File: src/rtl/seg7_scan_ctrl.sv
// seg7_scan_ctrl: Basys3 4-digit seven-segment scan controller.
// Optional leading-zero blanking when SEG7_LZB_EN is defined.
module seg7_scan_ctrl #(
  parameter int DIGIT_CYC = 100000,
  parameter int BLANK_CYC = 1000
) (
  input  logic        clk,
  input  logic        rst_n,
  input  logic [15:0] value,
  input  logic [3:0]  dp,
  input  logic [3:0]  digit_en,
  output logic [3:0]  an,
  output logic [6:0]  seg,
  output logic        dp_n,
  output logic [1:0]  digit_idx,
  output logic        frame_tick
);

  localparam int CM0 = (DIGIT_CYC > BLANK_CYC) ? DIGIT_CYC : BLANK_CYC;
  localparam int CMAX = (CM0 > 2) ? CM0 : 2;
  localparam int CW = $clog2(CMAX);
  localparam logic [CW-1:0] DTERM = CW'(DIGIT_CYC - 1);
  localparam logic [CW-1:0] BTERM =
    CW'((BLANK_CYC > 0) ? BLANK_CYC - 1 : 0);

  typedef enum logic {S_BLANK, S_SHOW} state_t;

  state_t        state, nstate;
  logic [CW-1:0] cnt, ncnt;
  logic [1:0]    idx, nidx;
  logic          started, nstarted;
  logic          enter, load;

  logic [15:0]   snap_val, sval;
  logic [3:0]    snap_dp, sdp;
  logic [3:0]    snap_en, sen;
  logic [3:0]    zb, ven;
  logic [3:0]    nib;
  logic [3:0]    an_d;
  logic [6:0]    seg_d;
  logic          dpn_d;

  function automatic logic [6:0] hexdec(input logic [3:0] h);
    logic [6:0] s;
    s = 7'h7F;
    case (h)
      4'h0: s = 7'b1000000;
      4'h1: s = 7'b1111001;
      4'h2: s = 7'b0100100;
      4'h3: s = 7'b0110000;
      4'h4: s = 7'b0011001;
      4'h5: s = 7'b0010010;
      4'h6: s = 7'b0000010;
      4'h7: s = 7'b1111000;
      4'h8: s = 7'b0000000;
      4'h9: s = 7'b0010000;
      4'hA: s = 7'b0001000;
      4'hB: s = 7'b0000011;
      4'hC: s = 7'b1000110;
      4'hD: s = 7'b0100001;
      4'hE: s = 7'b0000110;
      4'hF: s = 7'b0001110;
      default: s = 7'h7F;
    endcase
    return s;
  endfunction

  // Next-state, counter and digit index sequencing.
  always_comb begin
    nstate   = state;
    ncnt     = cnt + 1'b1;
    nidx     = idx;
    nstarted = started;
    enter    = 1'b0;
    unique case (state)
      S_BLANK: begin
        if (cnt == BTERM) begin
          nstate   = S_SHOW;
          ncnt     = '0;
          enter    = 1'b1;
          nstarted = 1'b1;
          nidx     = started ? idx + 2'd1 : idx;
        end
      end
      S_SHOW: begin
        if (cnt == DTERM) begin
          ncnt = '0;
          if (BLANK_CYC == 0) begin
            nidx  = idx + 2'd1;
            enter = 1'b1;
          end else begin
            nstate = S_BLANK;
          end
        end
      end
      default: ;
    endcase
    load = enter && (nidx == 2'd0);
  end

  // Output decode for the cycle being entered; a new frame uses live inputs.
  always_comb begin
    sval  = load ? value : snap_val;
    sdp   = load ? dp : snap_dp;
    sen   = load ? digit_en : snap_en;
`ifdef SEG7_LZB_EN
    zb[0] = 1'b0;
    zb[1] = (sval[15:4] == 12'h000) && !sdp[1];
    zb[2] = (sval[15:8] == 8'h00) && !sdp[2];
    zb[3] = (sval[15:12] == 4'h0) && !sdp[3];
`else
    zb    = 4'h0;
`endif
    ven   = sen & ~zb;
    nib   = 4'(sval >> {nidx, 2'b00});
    an_d  = 4'hF;
    seg_d = 7'h7F;
    dpn_d = 1'b1;
    if (nstate == S_SHOW && ven[nidx]) begin
      an_d  = ~(4'b0001 << nidx);
      seg_d = hexdec(nib);
      dpn_d = ~sdp[nidx];
    end
  end

  // State, counter and index registers.
  always_ff @(posedge clk or negedge rst_n) begin
    if (!rst_n) begin
      state   <= S_BLANK;
      cnt     <= '0;
      idx     <= 2'd0;
      started <= 1'b0;
    end else begin
      state   <= nstate;
      cnt     <= ncnt;
      idx     <= nidx;
      started <= nstarted;
    end
  end

  // Frame snapshot so a whole frame shows one consistent value.
  always_ff @(posedge clk or negedge rst_n) begin
    if (!rst_n) begin
      snap_val <= 16'h0000;
      snap_dp  <= 4'h0;
      snap_en  <= 4'h0;
    end else if (load) begin
      snap_val <= value;
      snap_dp  <= dp;
      snap_en  <= digit_en;
    end
  end

  // Registered pin drivers, updated on the same edge as the state.
  always_ff @(posedge clk or negedge rst_n) begin
    if (!rst_n) begin
      an         <= 4'hF;
      seg        <= 7'h7F;
      dp_n       <= 1'b1;
      frame_tick <= 1'b0;
    end else begin
      an         <= an_d;
      seg        <= seg_d;
      dp_n       <= dpn_d;
      frame_tick <= load;
    end
  end

  assign digit_idx = idx;

endmodule
File: config.mk
export PLATFORM = asap7
export DESIGN_NAME = seg7_scan_ctrl
export DESIGN_NICKNAME = d
export VERILOG_FILES = /design/src/rtl/seg7_scan_ctrl.sv
export SDC_FILE = /design/constraint.sdc
export NUM_CORES = 1
export LEC_CHECK = 0
export ABC_AREA = 1
export BUFFER_PORTS_ARGS = -buffer_cell BUFx2_ASAP7_75t_R
export CAP_MARGIN = 30
export CORE_MARGIN = 1
export CORE_UTILIZATION = 54
export CORNER = TC
export CTS_CLUSTER_SIZE = 12
export DETAILED_ROUTE_END_ITERATION = 6
export PLACE_DENSITY_LB_ADDON = 0.15
export SLEW_MARGIN = 10
export SYNTH_ARGS = -nofsm -noshare
export SYNTH_HDL_FRONTEND = slang
export SYNTH_SLANG_ARGS = --single-unit
File: constraint.sdc
# times in ps, capacitances in fF
create_clock -name clk -period 460 [get_ports clk]
set_clock_uncertainty 10 [all_clocks]
set_input_delay 46 -clock clk [delete_from_list [all_inputs] [get_ports clk]]
set_output_delay 46 -clock clk [all_outputs]
set_load 0.5 [all_outputs]
==> results of run 1 <==
==> through the flow <==
step / cell area [µm²] / power [mW] / util [%] / hold WS [ps] / worst slack, ps
6_report: 66.6 / 0.228 / 72.5 / 4.78 / 9.61
5_1_grt: 66.6 / 0.235 / 72.5 / 4.64 / -6.81
4_1_cts: 63.5 / 0.229 / 69.1 / 8.39 / -1.09
3_5_place_dp: 60.1 / 0.120 / 65.4 / 46.8 / -5.12
3_3_place_gp: 60.1 / 0.120 / 65.4 / 46.6 / 1.60
2_1_floorplan: 54.0 / 0.112 / - / 9.33 / 7.41
==> synthesized netlist by cell type, drive strengths merged <==
cell | instances | area [µm²]
XOR2 | 11 | 1.76
DFFASRHQN | 58 | 22.0
BUF | 10 | 0.991
NAND2 | 65 | 5.98
AO21 | 21 | 1.84
AND3 | 14 | 1.22
OAI21 | 18 | 2.10
TIEHI | 1 | 0.0437
AND2 | 15 | 1.31
NOR3 | 5 | 0.802
OR4 | 2 | 0.204
OR2 | 1 | 0.0875
AOI21 | 32 | 3.73
OA21 | 3 | 0.306
OR3 | 3 | 0.262
AND4 | 4 | 0.408
NOR2 | 35 | 3.30
AO32 | 2 | 0.233
NAND3 | 11 | 2.03
OR5 | 2 | 0.233
INV | 60 | 2.67
==> logic make-up after synthesis <==
family,count (synthesis)
simple gates,157
compound gates,76
buf+inv,70
flops,58
xor+xnor,11
other cells,1
==> registers in the layout (all words and copies together), names as in the netlist <==
name / flops
an: 4
cnt: 17
digit_idx: 2
dp_n: 1
frame_tick: 1
seg: 7
snap_dp: 4
snap_en: 4
snap_val: 16
started: 1
state: 1
==> power by group through the flow <==
stage	Clock [mW]	Combinational (mW)	Sequential [mW]
CTS	0.110	0.0139	0.105
floorplan	0	0.00352	0.109
global placement	0	0.0112	0.109
global route	0.115	0.0153	0.105
detailed placement	0	0.0112	0.109
finish	0.109	0.0143	0.105
==> per-layer routing <==
layer / vias to the layer above / GRT usage (%) / wire [µm]
M7: - / 0 / 0
M6: 0 / 0 / 0
M5: 0 / 2.39 / 18
M4: 22 / 2.57 / 92
M3: 179 / 16.9 / 459
M2: 1985 / 21.2 / 383
M1: 1454 / - / -
==> final timing paths <==
kind,from,endpoint,slack (ps),cells past startpoint
worst max-delay path,cnt[0],seg[6],10,14
worst min-delay path,rst_n,snap_val[7],5,1
worst max register to register,cnt[0],seg[6],10,14
worst min register to register,snap_en[0],snap_en[0],45,1
max in group asynchronous,rst_n,digit_idx[0],326,2
min in group clk,digit_en[1],snap_en[1],12,4
==> layout make-up <==
class	instances	area, µm²	share of cell area, %
tap	70	2.04	3.06
sequential	58	22.0	33.0
multi-input combinational	244	26.6	39.9
clock inverter	1	0.0729	0.109
timing repair buffer	109	9.13	13.7
clock buffer	14	1.53	2.30
tie	58	2.54	3.81
inverter	60	2.73	4.09
==> worst register-to-register path, delay by kind of cell (launching register included) <==
kind                   cells  stage delay (ps)
AO/OA/AOI/OAI              4               77
buffers and inverters      2               51
XOR/XNOR                   1               40
AND/OR/NAND/NOR            7              175
flip-flops                 1               82
==> repair_timing <==
item / CTS / global route
resized for setup: 2 / 21
setup endpoints to repair: 7 / 12
pin swaps: 1 / 27
hold endpoints to repair: 19 / 0
setup buffers: 2 / 23
cloned: 0 / 1
hold buffers: 19 / 0
==> run metrics, run 1 <==
Horiz. Die Dim=11.8 µm; placed cells=554; CTS tree=done; Hold Path Class=in2async; final hold vios=0; Area growth, synth to finish=29.3%; Peak VDD IR=between 1 and 1.5 mV; CP top delay family=simple AND/OR/NAND/NOR gates; PwrDens=3430 mW/mm²; Combinational Power Share=6.3%; synthesized area per cell=0.138 µm²; largest family of logic cells by synthesized area=simple AND/OR/NAND/NOR gates; H-tree depth=3; Yosys reg bits=58; boundary pin count=41; Final Critical Period=450 ps; commonest non-fill, non-tap cells in the layout=BUFx2 (69), DFFASRHQNx1 (58), TIEHIx1 (58), INVx1 (54), NAND2x1 (53); first-pass GRT wire length=between 1.5 and 2 mm; Clock Sinks=58; Sw Ratio=27.1%; Port Buffers=40; Clk pwr share=between 40% and 50%; CP Capture Type=flip-flop; sequential fraction of the synthesis area=42.7%; Post-Syn Instances=373; Worst EP required=slightly below 500 ps; Die H=11.8 µm; Flop pwr share=46.0%; period utilization=97.9%; crit path max-delay cell type=DFFASRHQNx1; number of iterations in the first detailed-routing pass=4; DR vias=3640; gr ovfl total=0; Routed wire per std cell=1.55 µm; Pleak=62.3 nW; max-slew violations=0; crit path buf inv count=2; CP Class=reg2reg; gpl congestion=0.514; Tightest Pin Transition=roughly 210 ps; vias per cell=just under 6; compound-gate portion of the synthesized area=15.9%; vias in the first global route=3412; Crit Path Max Fanout=7; Root Driver=BUFx2; largest net degree at the start of global routing=43; dpl hpwl=709 µm; final setup TNS=0 ps; Die ar.=138 µm²; Initial Util=a little under three fifths; Max transition margin=33.3%; simple-gate share of the synthesized area=30.7%; critical-path cell list=NOR3x1, NAND3x1, NOR3x1, XOR2x2, NAND2x2, BUFx6f, OAI21x1, AOI21x1, NOR2x1, NAND2x2, AOI21x1, BUFx3, NOR2x1, AO21x1; post-synthesis xor/xnor area fraction=3.43%; RSZ-0062 raised after global routing=yes; Highest Clock Rate=2220 MHz; outcome=finished, final reports clean; DR DRC count=0; Inserted Clock Buffers=9; Psw=0.0617 mW; Adder-Cell Fraction of Synth Area=0%; share of layout cells above drive strength 1=roughly 33%; commonest non-fill, non-tap cell in the layout=BUFx2; core area=91.9 µm²; CTS clk-pin slew, worst paths=29 ps; Final setup violation count=0; maxcap violations=0; drt total wl=around 950 µm; startpoint types=flip-flop; Pint=0.166 mW; row count=35; Critical Path AT=485 ps; fin nets=566; worst skew pair latency=~62 ps; non-filler cells, final=614; Crit path largest cell delay=82 ps; Detail Route Antenna Nets=0; fillcell total=506; number of library cell types mapped by synthesis=28; clock tree buffer depth=2; synthesized area=slightly above 50 µm²; synthesis warning total=1; global-route total usage across every layer=8.76%; DR iter-0 viols=86; n_diodes=0
No activity file was read; power rests on OpenSTA's default activity.
==> inputs of run 2 (changes only) <==
--- a/config.mk
+++ b/config.mk
@@ -5,15 +5,15 @@
 export SDC_FILE = /design/constraint.sdc
 export NUM_CORES = 1
 export LEC_CHECK = 0
-export ABC_AREA = 1
 export BUFFER_PORTS_ARGS = -buffer_cell BUFx2_ASAP7_75t_R
 export CAP_MARGIN = 30
 export CORE_MARGIN = 1
-export CORE_UTILIZATION = 54
+export CORE_UTILIZATION = 53
 export CORNER = TC
 export CTS_CLUSTER_SIZE = 12
 export DETAILED_ROUTE_END_ITERATION = 6
 export PLACE_DENSITY_LB_ADDON = 0.15
+export RECOVER_POWER = 50
 export SLEW_MARGIN = 10
 export SYNTH_ARGS = -nofsm -noshare
 export SYNTH_HDL_FRONTEND = slang
==> run metrics, run 2 <==
Max transition margin=45.1% (+12 points); H-tree depth=3 (unchanged); number of library cell types mapped by synthesis=39 (+39%); largest reg by FF count=cnt; startpoint types=flip-flop; asr flop ratio synth=100% (unchanged); footprint of the multi-input gates=22.6 µm² (-15%); Peak VDD IR=0.950 mV (-36%); period utilization=97.6% (-0.30 points); Storage cell area=22.0 µm² (unchanged); first-pass GRT wire length=1.46 mm (-6.9%); largest net degree at the start of global routing=40 (-7.0%); outcome=finished, final reports clean; DR vias=3384 (-7.0%); gr ovfl total=0 (unchanged); Design Power=0.206 mW (-9.6%); Final Critical Period=449 ps (-1.37 ps); Crit Reg-Reg Startpoint=cnt[11]; boundary pin count=41 (unchanged); Area contributors post-synth=DFFASRHQNx1 (46%), NAND2x1 (5.5%), AO21x1 (4.4%); fillcell total=477 (-5.7%); crit path to=seg[3]; final setup TNS=0 ps (unchanged); Crit Path Max Fanout=7 (unchanged); Detail Route Antenna Nets=0 (unchanged); DR iter-0 viols=119 (+38%); Highest Clock Rate=2230 MHz (+0.30%); reg2reg end=seg[3]; sequential fraction of the synthesis area=46.1% (+3.4 points); Critical Path AT=495 ps (+9 ps); Worst EP required=505 ps (+11 ps); fin nets=473 (-16%); Final Worst Setup Slack=11.0 ps (+1.37 ps); Synth top area share=46.1% (+3.4 points); CTS tree=done; n_diodes=0 (unchanged); max-slew violations=0 (unchanged); CTS clk-pin slew, worst paths=31 ps (+2 ps); Port Buffers=40 (unchanged); Reg2Reg Depth=10 (-4); synthesis warning total=1 (unchanged); Inserted Clock Buffers=9 (unchanged); Final Util=66.6% (-5.9 points); Pleak=47.1 nW (-24%); Yosys reg bits=58 (unchanged); Area growth, synth to finish=21.3%; post-placement cell area=55.1 µm² (-8.3%); synthesized area=47.6 µm² (-7.5%); Die H=11.5 µm (-2.4%); worst skew pair latency=63 ps (about the same); Design Area, Final=57.8 µm² (-13%); DR DRC count=0 (unchanged); top-count cell post-synth=DFFASRHQNx1; maxcap violations=0 (unchanged); commonest non-fill, non-tap cell in the layout=BUFx2; Initial Util=54.9% (-1.1 points); gpl congestion=0.545 (+6.1%); Tightest Pin Transition=176 ps (-37.6 ps); crit path launch=cnt[11]; dpl hpwl=675 µm (-4.8%); synthesized area per cell=0.149 µm² (+8.2%); Register-to-Register Setup Slack=11 ps (about the same); Routed wire per std cell=1.70 µm (+9.2%); Horiz. Die Dim=11.5 µm (-2.4%); vias in the first global route=3173 (-7.0%); row count=34 (-2.9%); RSZ-0062 raised after global routing=no; PwrDens=3570 mW/mm² (+4.2%); commonest non-fill, non-tap cells in the layout=BUFx2 (68), DFFASRHQNx1 (58), TIEHIx1 (58), INVx1 (35), NAND2x1 (30); Primary FF master, synth=DFFASRHQNx1; number of flip-flops in the largest register=17 (unchanged); Final setup violation count=0 (unchanged); Clock Sinks=58 (unchanged); vias per cell=6.51 (+9.8%); Synth area leader=DFFASRHQNx1; Largest regs=cnt (17), snap_val (16), seg (7); Root Driver=BUFx2; number of iterations in the first detailed-routing pass=4 (unchanged); CP Class=reg2reg; share of layout cells above drive strength 1=34.3% (+1.0 points); clock tree buffer depth=2 (unchanged); CP Capture Type=flip-flop; global-route total usage across every layer=8.50% (-0.26 points); dpl ws=20.9 ps (+26.0 ps); core area=86.8 µm² (-5.6%); hold path depth=4; commonest cells in the synthesized netlist=DFFASRHQNx1 (58), INVx1 (35), NAND2x1 (30), AO21x1 (24), AND2x2 (19); drt total wl=882 µm (-7.5%); Post-Syn Instances=319 (-14%); Die ar.=132 µm² (-4.8%); final hold vios=0 (unchanged); Hold Path Class=in2reg
==> run 2: cell types whose count changed after synthesis, sizes merged, moves of 5 or more <==
cell and delta:
NOR2 -27, NAND3 -5, OA21 +14, AO22 +6, INV -24, OAI21 -12, OR2 +5, OR3 +10
AND4 +9, NAND2 -35, AOI21 -24, AND2 +6, AO221 +8
==> run 2: how the worst min path moves through the flow <==
stage | start | to
floorplan | rst_n | an[0]
global placement | snap_val[9] | snap_val[9]
detailed placement | snap_val[9] | snap_val[9]
CTS | rst_n | an[2]
global route | value[7] | snap_val[7]
finish | value[2] | snap_val[2]
==> run 2: layout make-up <==
type	count	area share [%]
well taps	68	3.43
flip-flops and latches	58	38.1
multi-input cells	210	39.1
clock inverters	4	0.530
clock buffers	12	1.74
tie cells	58	4.39
repair buffers	74	9.97
inverters	36	2.75
==> run 2: metrics by stage <==
| step | hold WS, ps | std cells |
|---|---|---|
| floorplan | 9.33 | 376 |
| global placement | 44.9 | 486 |
| detailed placement | 45.2 | 486 |
| CTS | 0.272 | 517 |
| global route | 2.30 | 520 |
| finish | 8.11 | 520 |
==> run 2: what timing repair did <==
action / 4_1_cts / 5_1_grt
endpoints found under the setup margin: 0 / 1
hold buffers: 15 / 1
gates resized for setup: 0 / 0
setup buffers: 0 / 2
hold endpoints to repair: 32 / 5
==> run 2: power by group <==
| group | total, mW | internal (mW) | leakage (nW) | switching (mW) |
|---|---|---|---|---|
| Combinational | 0.0156 | 0.00596 | 36.0 | 0.00957 |
| Sequential | 0.0982 | 0.0982 | 9.67 | 0.0000342 |
| Clock | 0.0926 | 0.0364 | 1.39 | 0.0562 |
| Total | 0.206 | 0.141 | 47.1 | 0.0658 |
==> run 2: worst max-delay path: stages, from the launching register on <==
cell,delay (ps)
DFFASRHQNx1,84
AND5x1,49
AND5x2,57
NAND3x1,25
NAND2x1,25
INVx2,15
AO32x1,39
OR3x1,50
AND2x2,33
AO21x1,20
AO221x1,31
==> run 2: layer usage <==
| layer | wire [µm] | up-vias | track usage (%) |
|---|---|---|---|
| M1 | - | 1301 | - |
| M2 | 320 | 1855 | 18.3 |
| M3 | 446 | 189 | 17.5 |
| M4 | 74 | 39 | 2.16 |
| M5 | 40 | 0 | 3.61 |
| M6 | 0 | 0 | 0 |
| M7 | 0 | - | 0 |
==> run 2: cell families (layout without fill, tap and decap cells) <==
group / Yosys count / after routing / share of synthesized area, %
AND/OR/NAND/NOR: 120 / 120 / 24.8
flip-flops: 58 / 58 / 46.1
XOR/XNOR: 11 / 11 / 3.73
other: 1 / 58 / 0.0918
AO/OA/AOI/OAI: 78 / 78 / 18.7
buffers and inverters: 50 / 126 / 6.30
adder cells (fa/ha/maj): 1 / 1 / 0.275
==> inputs of run 3 (changes only) <==
--- a/config.mk
+++ b/config.mk
@@ -5,10 +5,11 @@
 export SDC_FILE = /design/constraint.sdc
 export NUM_CORES = 1
 export LEC_CHECK = 0
+export ABC_AREA = 1
 export BUFFER_PORTS_ARGS = -buffer_cell BUFx2_ASAP7_75t_R
 export CAP_MARGIN = 30
 export CORE_MARGIN = 1
-export CORE_UTILIZATION = 53
+export CORE_UTILIZATION = 64
 export CORNER = TC
 export CTS_CLUSTER_SIZE = 12
 export DETAILED_ROUTE_END_ITERATION = 6
==> constraint.sdc (replaced) <==
# times in ps, capacitances in fF
create_clock -name clk -period 550 [get_ports clk]
set_clock_uncertainty 10 [all_clocks]
set_input_delay 55 -clock clk [delete_from_list [all_inputs] [get_ports clk]]
set_output_delay 55 -clock clk [all_outputs]
set_load 0.5 [all_outputs]
==> run metrics, run 3 (synthesis results as in run 1) <==
Horiz. Die Dim=11.0 µm (-4.5%); RSZ-0062 raised after global routing=no; dpl ws=47.1 ps (+26.2 ps); core area=77.0 µm² (-11%); Final setup violation count=0 (unchanged); Peak VDD IR=1.13 mV (+19%); Routed wire per std cell=1.57 µm (-7.3%); max-slew violations=0 (unchanged); final hold vios=0 (unchanged); DR iter-0 viols=64 (-46%); first-pass GRT wire length=1.49 mm (+2.3%); fin nets=507 (+7.2%); Root Driver=BUFx2; vias per cell=6.27 (-3.6%); commonest non-fill, non-tap cell in the layout=NAND2x1; Final Worst Setup Slack=45.0 ps (+34.0 ps); clock tree buffer depth=2 (unchanged); drt total wl=865 µm (-1.9%); largest reg by FF count=cnt; Largest regs=cnt (17), snap_val (16), seg (7); Design Power=0.189 mW (-8.5%); n_diodes=0 (unchanged); worst skew pair latency=62 ps (about the same); Highest Clock Rate=1980 MHz (-11%); CP top delay family=simple AND/OR/NAND/NOR gates; number of iterations in the first detailed-routing pass=4 (unchanged); dpl hpwl=673 µm (-0.36%); crit path buf inv count=2 (+1); maxcap violations=0 (unchanged); CP Class=reg2reg; critical-path cell list=NOR2x1, AND2x2, AND2x2, AND3x1, INVx1, NOR2x2, NAND2x1, AOI21x1, AOI21x1, AOI21x1, INVx3, AOI21x1, NAND2x1; CTS tree=done; Design Area, Final=60.2 µm² (+4.2%); CP Capture Type=flip-flop; number of flip-flops in the largest register=17 (unchanged); DR DRC count=0 (unchanged); commonest non-fill, non-tap cells in the layout=NAND2x1 (60), INVx1 (58), DFFASRHQNx1 (58), TIEHIx1 (58), BUFx2 (55); Crit Path Max Fanout=13 (+6); gr ovfl total=0 (unchanged); Pleak=49.2 nW (+4.5%); Area growth, synth to finish=16.9%; vias in the first global route=3229 (+1.8%); Final Critical Period=505 ps (+56.0 ps); Hold Path Class=in2reg; Worst EP required=584 ps (+78 ps); share of layout cells above drive strength 1=22.4% (-12 points); period utilization=91.8% (-5.8 points); boundary pin count=41 (unchanged); startpoint types=flip-flop; gpl congestion=0.547 (+0.44%); Port Buffers=40 (unchanged); cell mode on critical path=AOI21x1; Post CTS Setup Buffer Count=0 (unchanged); PwrDens=3140 mW/mm² (-12%); post-placement cell area=58.2 µm² (+5.6%); row count=32 (-5.9%); outcome=finished, final reports clean; Detail Route Antenna Nets=0 (unchanged); DR vias=3450 (+2.0%); fillcell total=410 (-14%); Max transition margin=46.7% (+1.6 points); CTS clk-pin slew, worst paths=31 ps (about the same); Fin Hold WS=4.20 ps (-3.91 ps); H-tree depth=3 (unchanged); Critical Path AT=539 ps (+44 ps); largest net degree at the start of global routing=35 (-13%); Initial Util=66.9% (+12 points); final setup TNS=0 ps (unchanged); Clock Sinks=58 (unchanged); global-route total usage across every layer=9.47% (+0.97 points); Crit path largest cell delay=76 ps (-8 ps); Die H=11.0 µm (-4.5%); crit path max-delay cell type=DFFASRHQNx1; Die ar.=120 µm² (-8.7%); Inserted Clock Buffers=9 (unchanged); Tightest Pin Transition=171 ps (-5.15 ps)
run 3: cell count changes in the layout (fill, tap and decap cells not counted), moves of 8 or more:
cell	before	now
OAI21x1	6	18
INVx1	35	58
AND4x1	12	4
AO221x1	8	0
OR3x1	13	3
AOI21x1	8	32
OA21x2	17	3
BUFx2	68	55
BUFx3	15	4
NAND2x1	30	60
NOR2x1	8	31
run 3: power breakdown:
part / switching, mW / internal [mW] / leakage, nW / total [mW]
logic: 0.00706 / 0.00297 / 37.0 / 0.0101
registers: 0 / 0.0877 / 10.2 / 0.0877
clock network: 0.0455 / 0.0457 / 1.94 / 0.0911
total: 0.0525 / 0.136 / 49.2 / 0.189
run 3: final cells by class:
class | count | area (µm²) | area share [%]
inverters | 60 | 2.67 | 4.43
repair buffers | 50 | 3.70 | 6.15
tie cells | 58 | 2.54 | 4.21
flip-flops and latches | 58 | 22.0 | 36.5
clock inverters | 3 | 0.219 | 0.363
multi-input cells | 244 | 25.8 | 42.9
clock buffers | 13 | 1.41 | 2.35
well taps | 64 | 1.87 | 3.10
run 3: per-stage QoR:
step	std cells	util [%]
finish	550	78.2
global route	550	78.2
CTS	545	77.7
detailed placement	529	75.6
global placement	529	75.6
floorplan	430	-
run 3: worst paths after layout:
| path | endpoint | startpoint | depth (start not counted) | slack [ps] |
|---|---|---|---|---|
| worst max-delay path | seg[2] | cnt[5] | 13 | 45 |
| min in group asynchronous | snap_val[13] | rst_n | 1 | 7 |
| worst max register to register | seg[2] | cnt[5] | 13 | 45 |
| max in group asynchronous | snap_en[2] | rst_n | 2 | 393 |
| worst min register to register | snap_en[2] | snap_en[2] | 1 | 46 |
| worst min-delay path | snap_en[0] | digit_en[0] | 3 | 4 |
run 3: what timing repair did:
| action | in CTS | in global routing |
|---|---|---|
| hold buffers | 0 | 5 |
| resized for setup | 0 | 0 |
| setup endpoints to repair | 0 | 0 |
| hold endpoints to repair | 0 | 5 |
run 3: per-layer routing:
metal  GRT usage (%)  up-vias  routed length [µm]
M1                 -     1339                   -
M2              22.2     1867                 320
M3              18.5      217                 428
M4              2.74       25                  94
M5              3.09        2                  21
M6                 0        0                   0
M7                 0        -                   0
run 3: worst register-to-register path: stages, from the launching register on:
cell and delay, ps:
DFFASRHQNx1 76, NOR2x1 26, AND2x2 35, AND2x2 23
AND3x1 18, INVx1 67, NOR2x2 68, NAND2x1 37
AOI21x1 16, AOI21x1 17, AOI21x1 39, INVx3 23
AOI21x1 17, NAND2x1 17
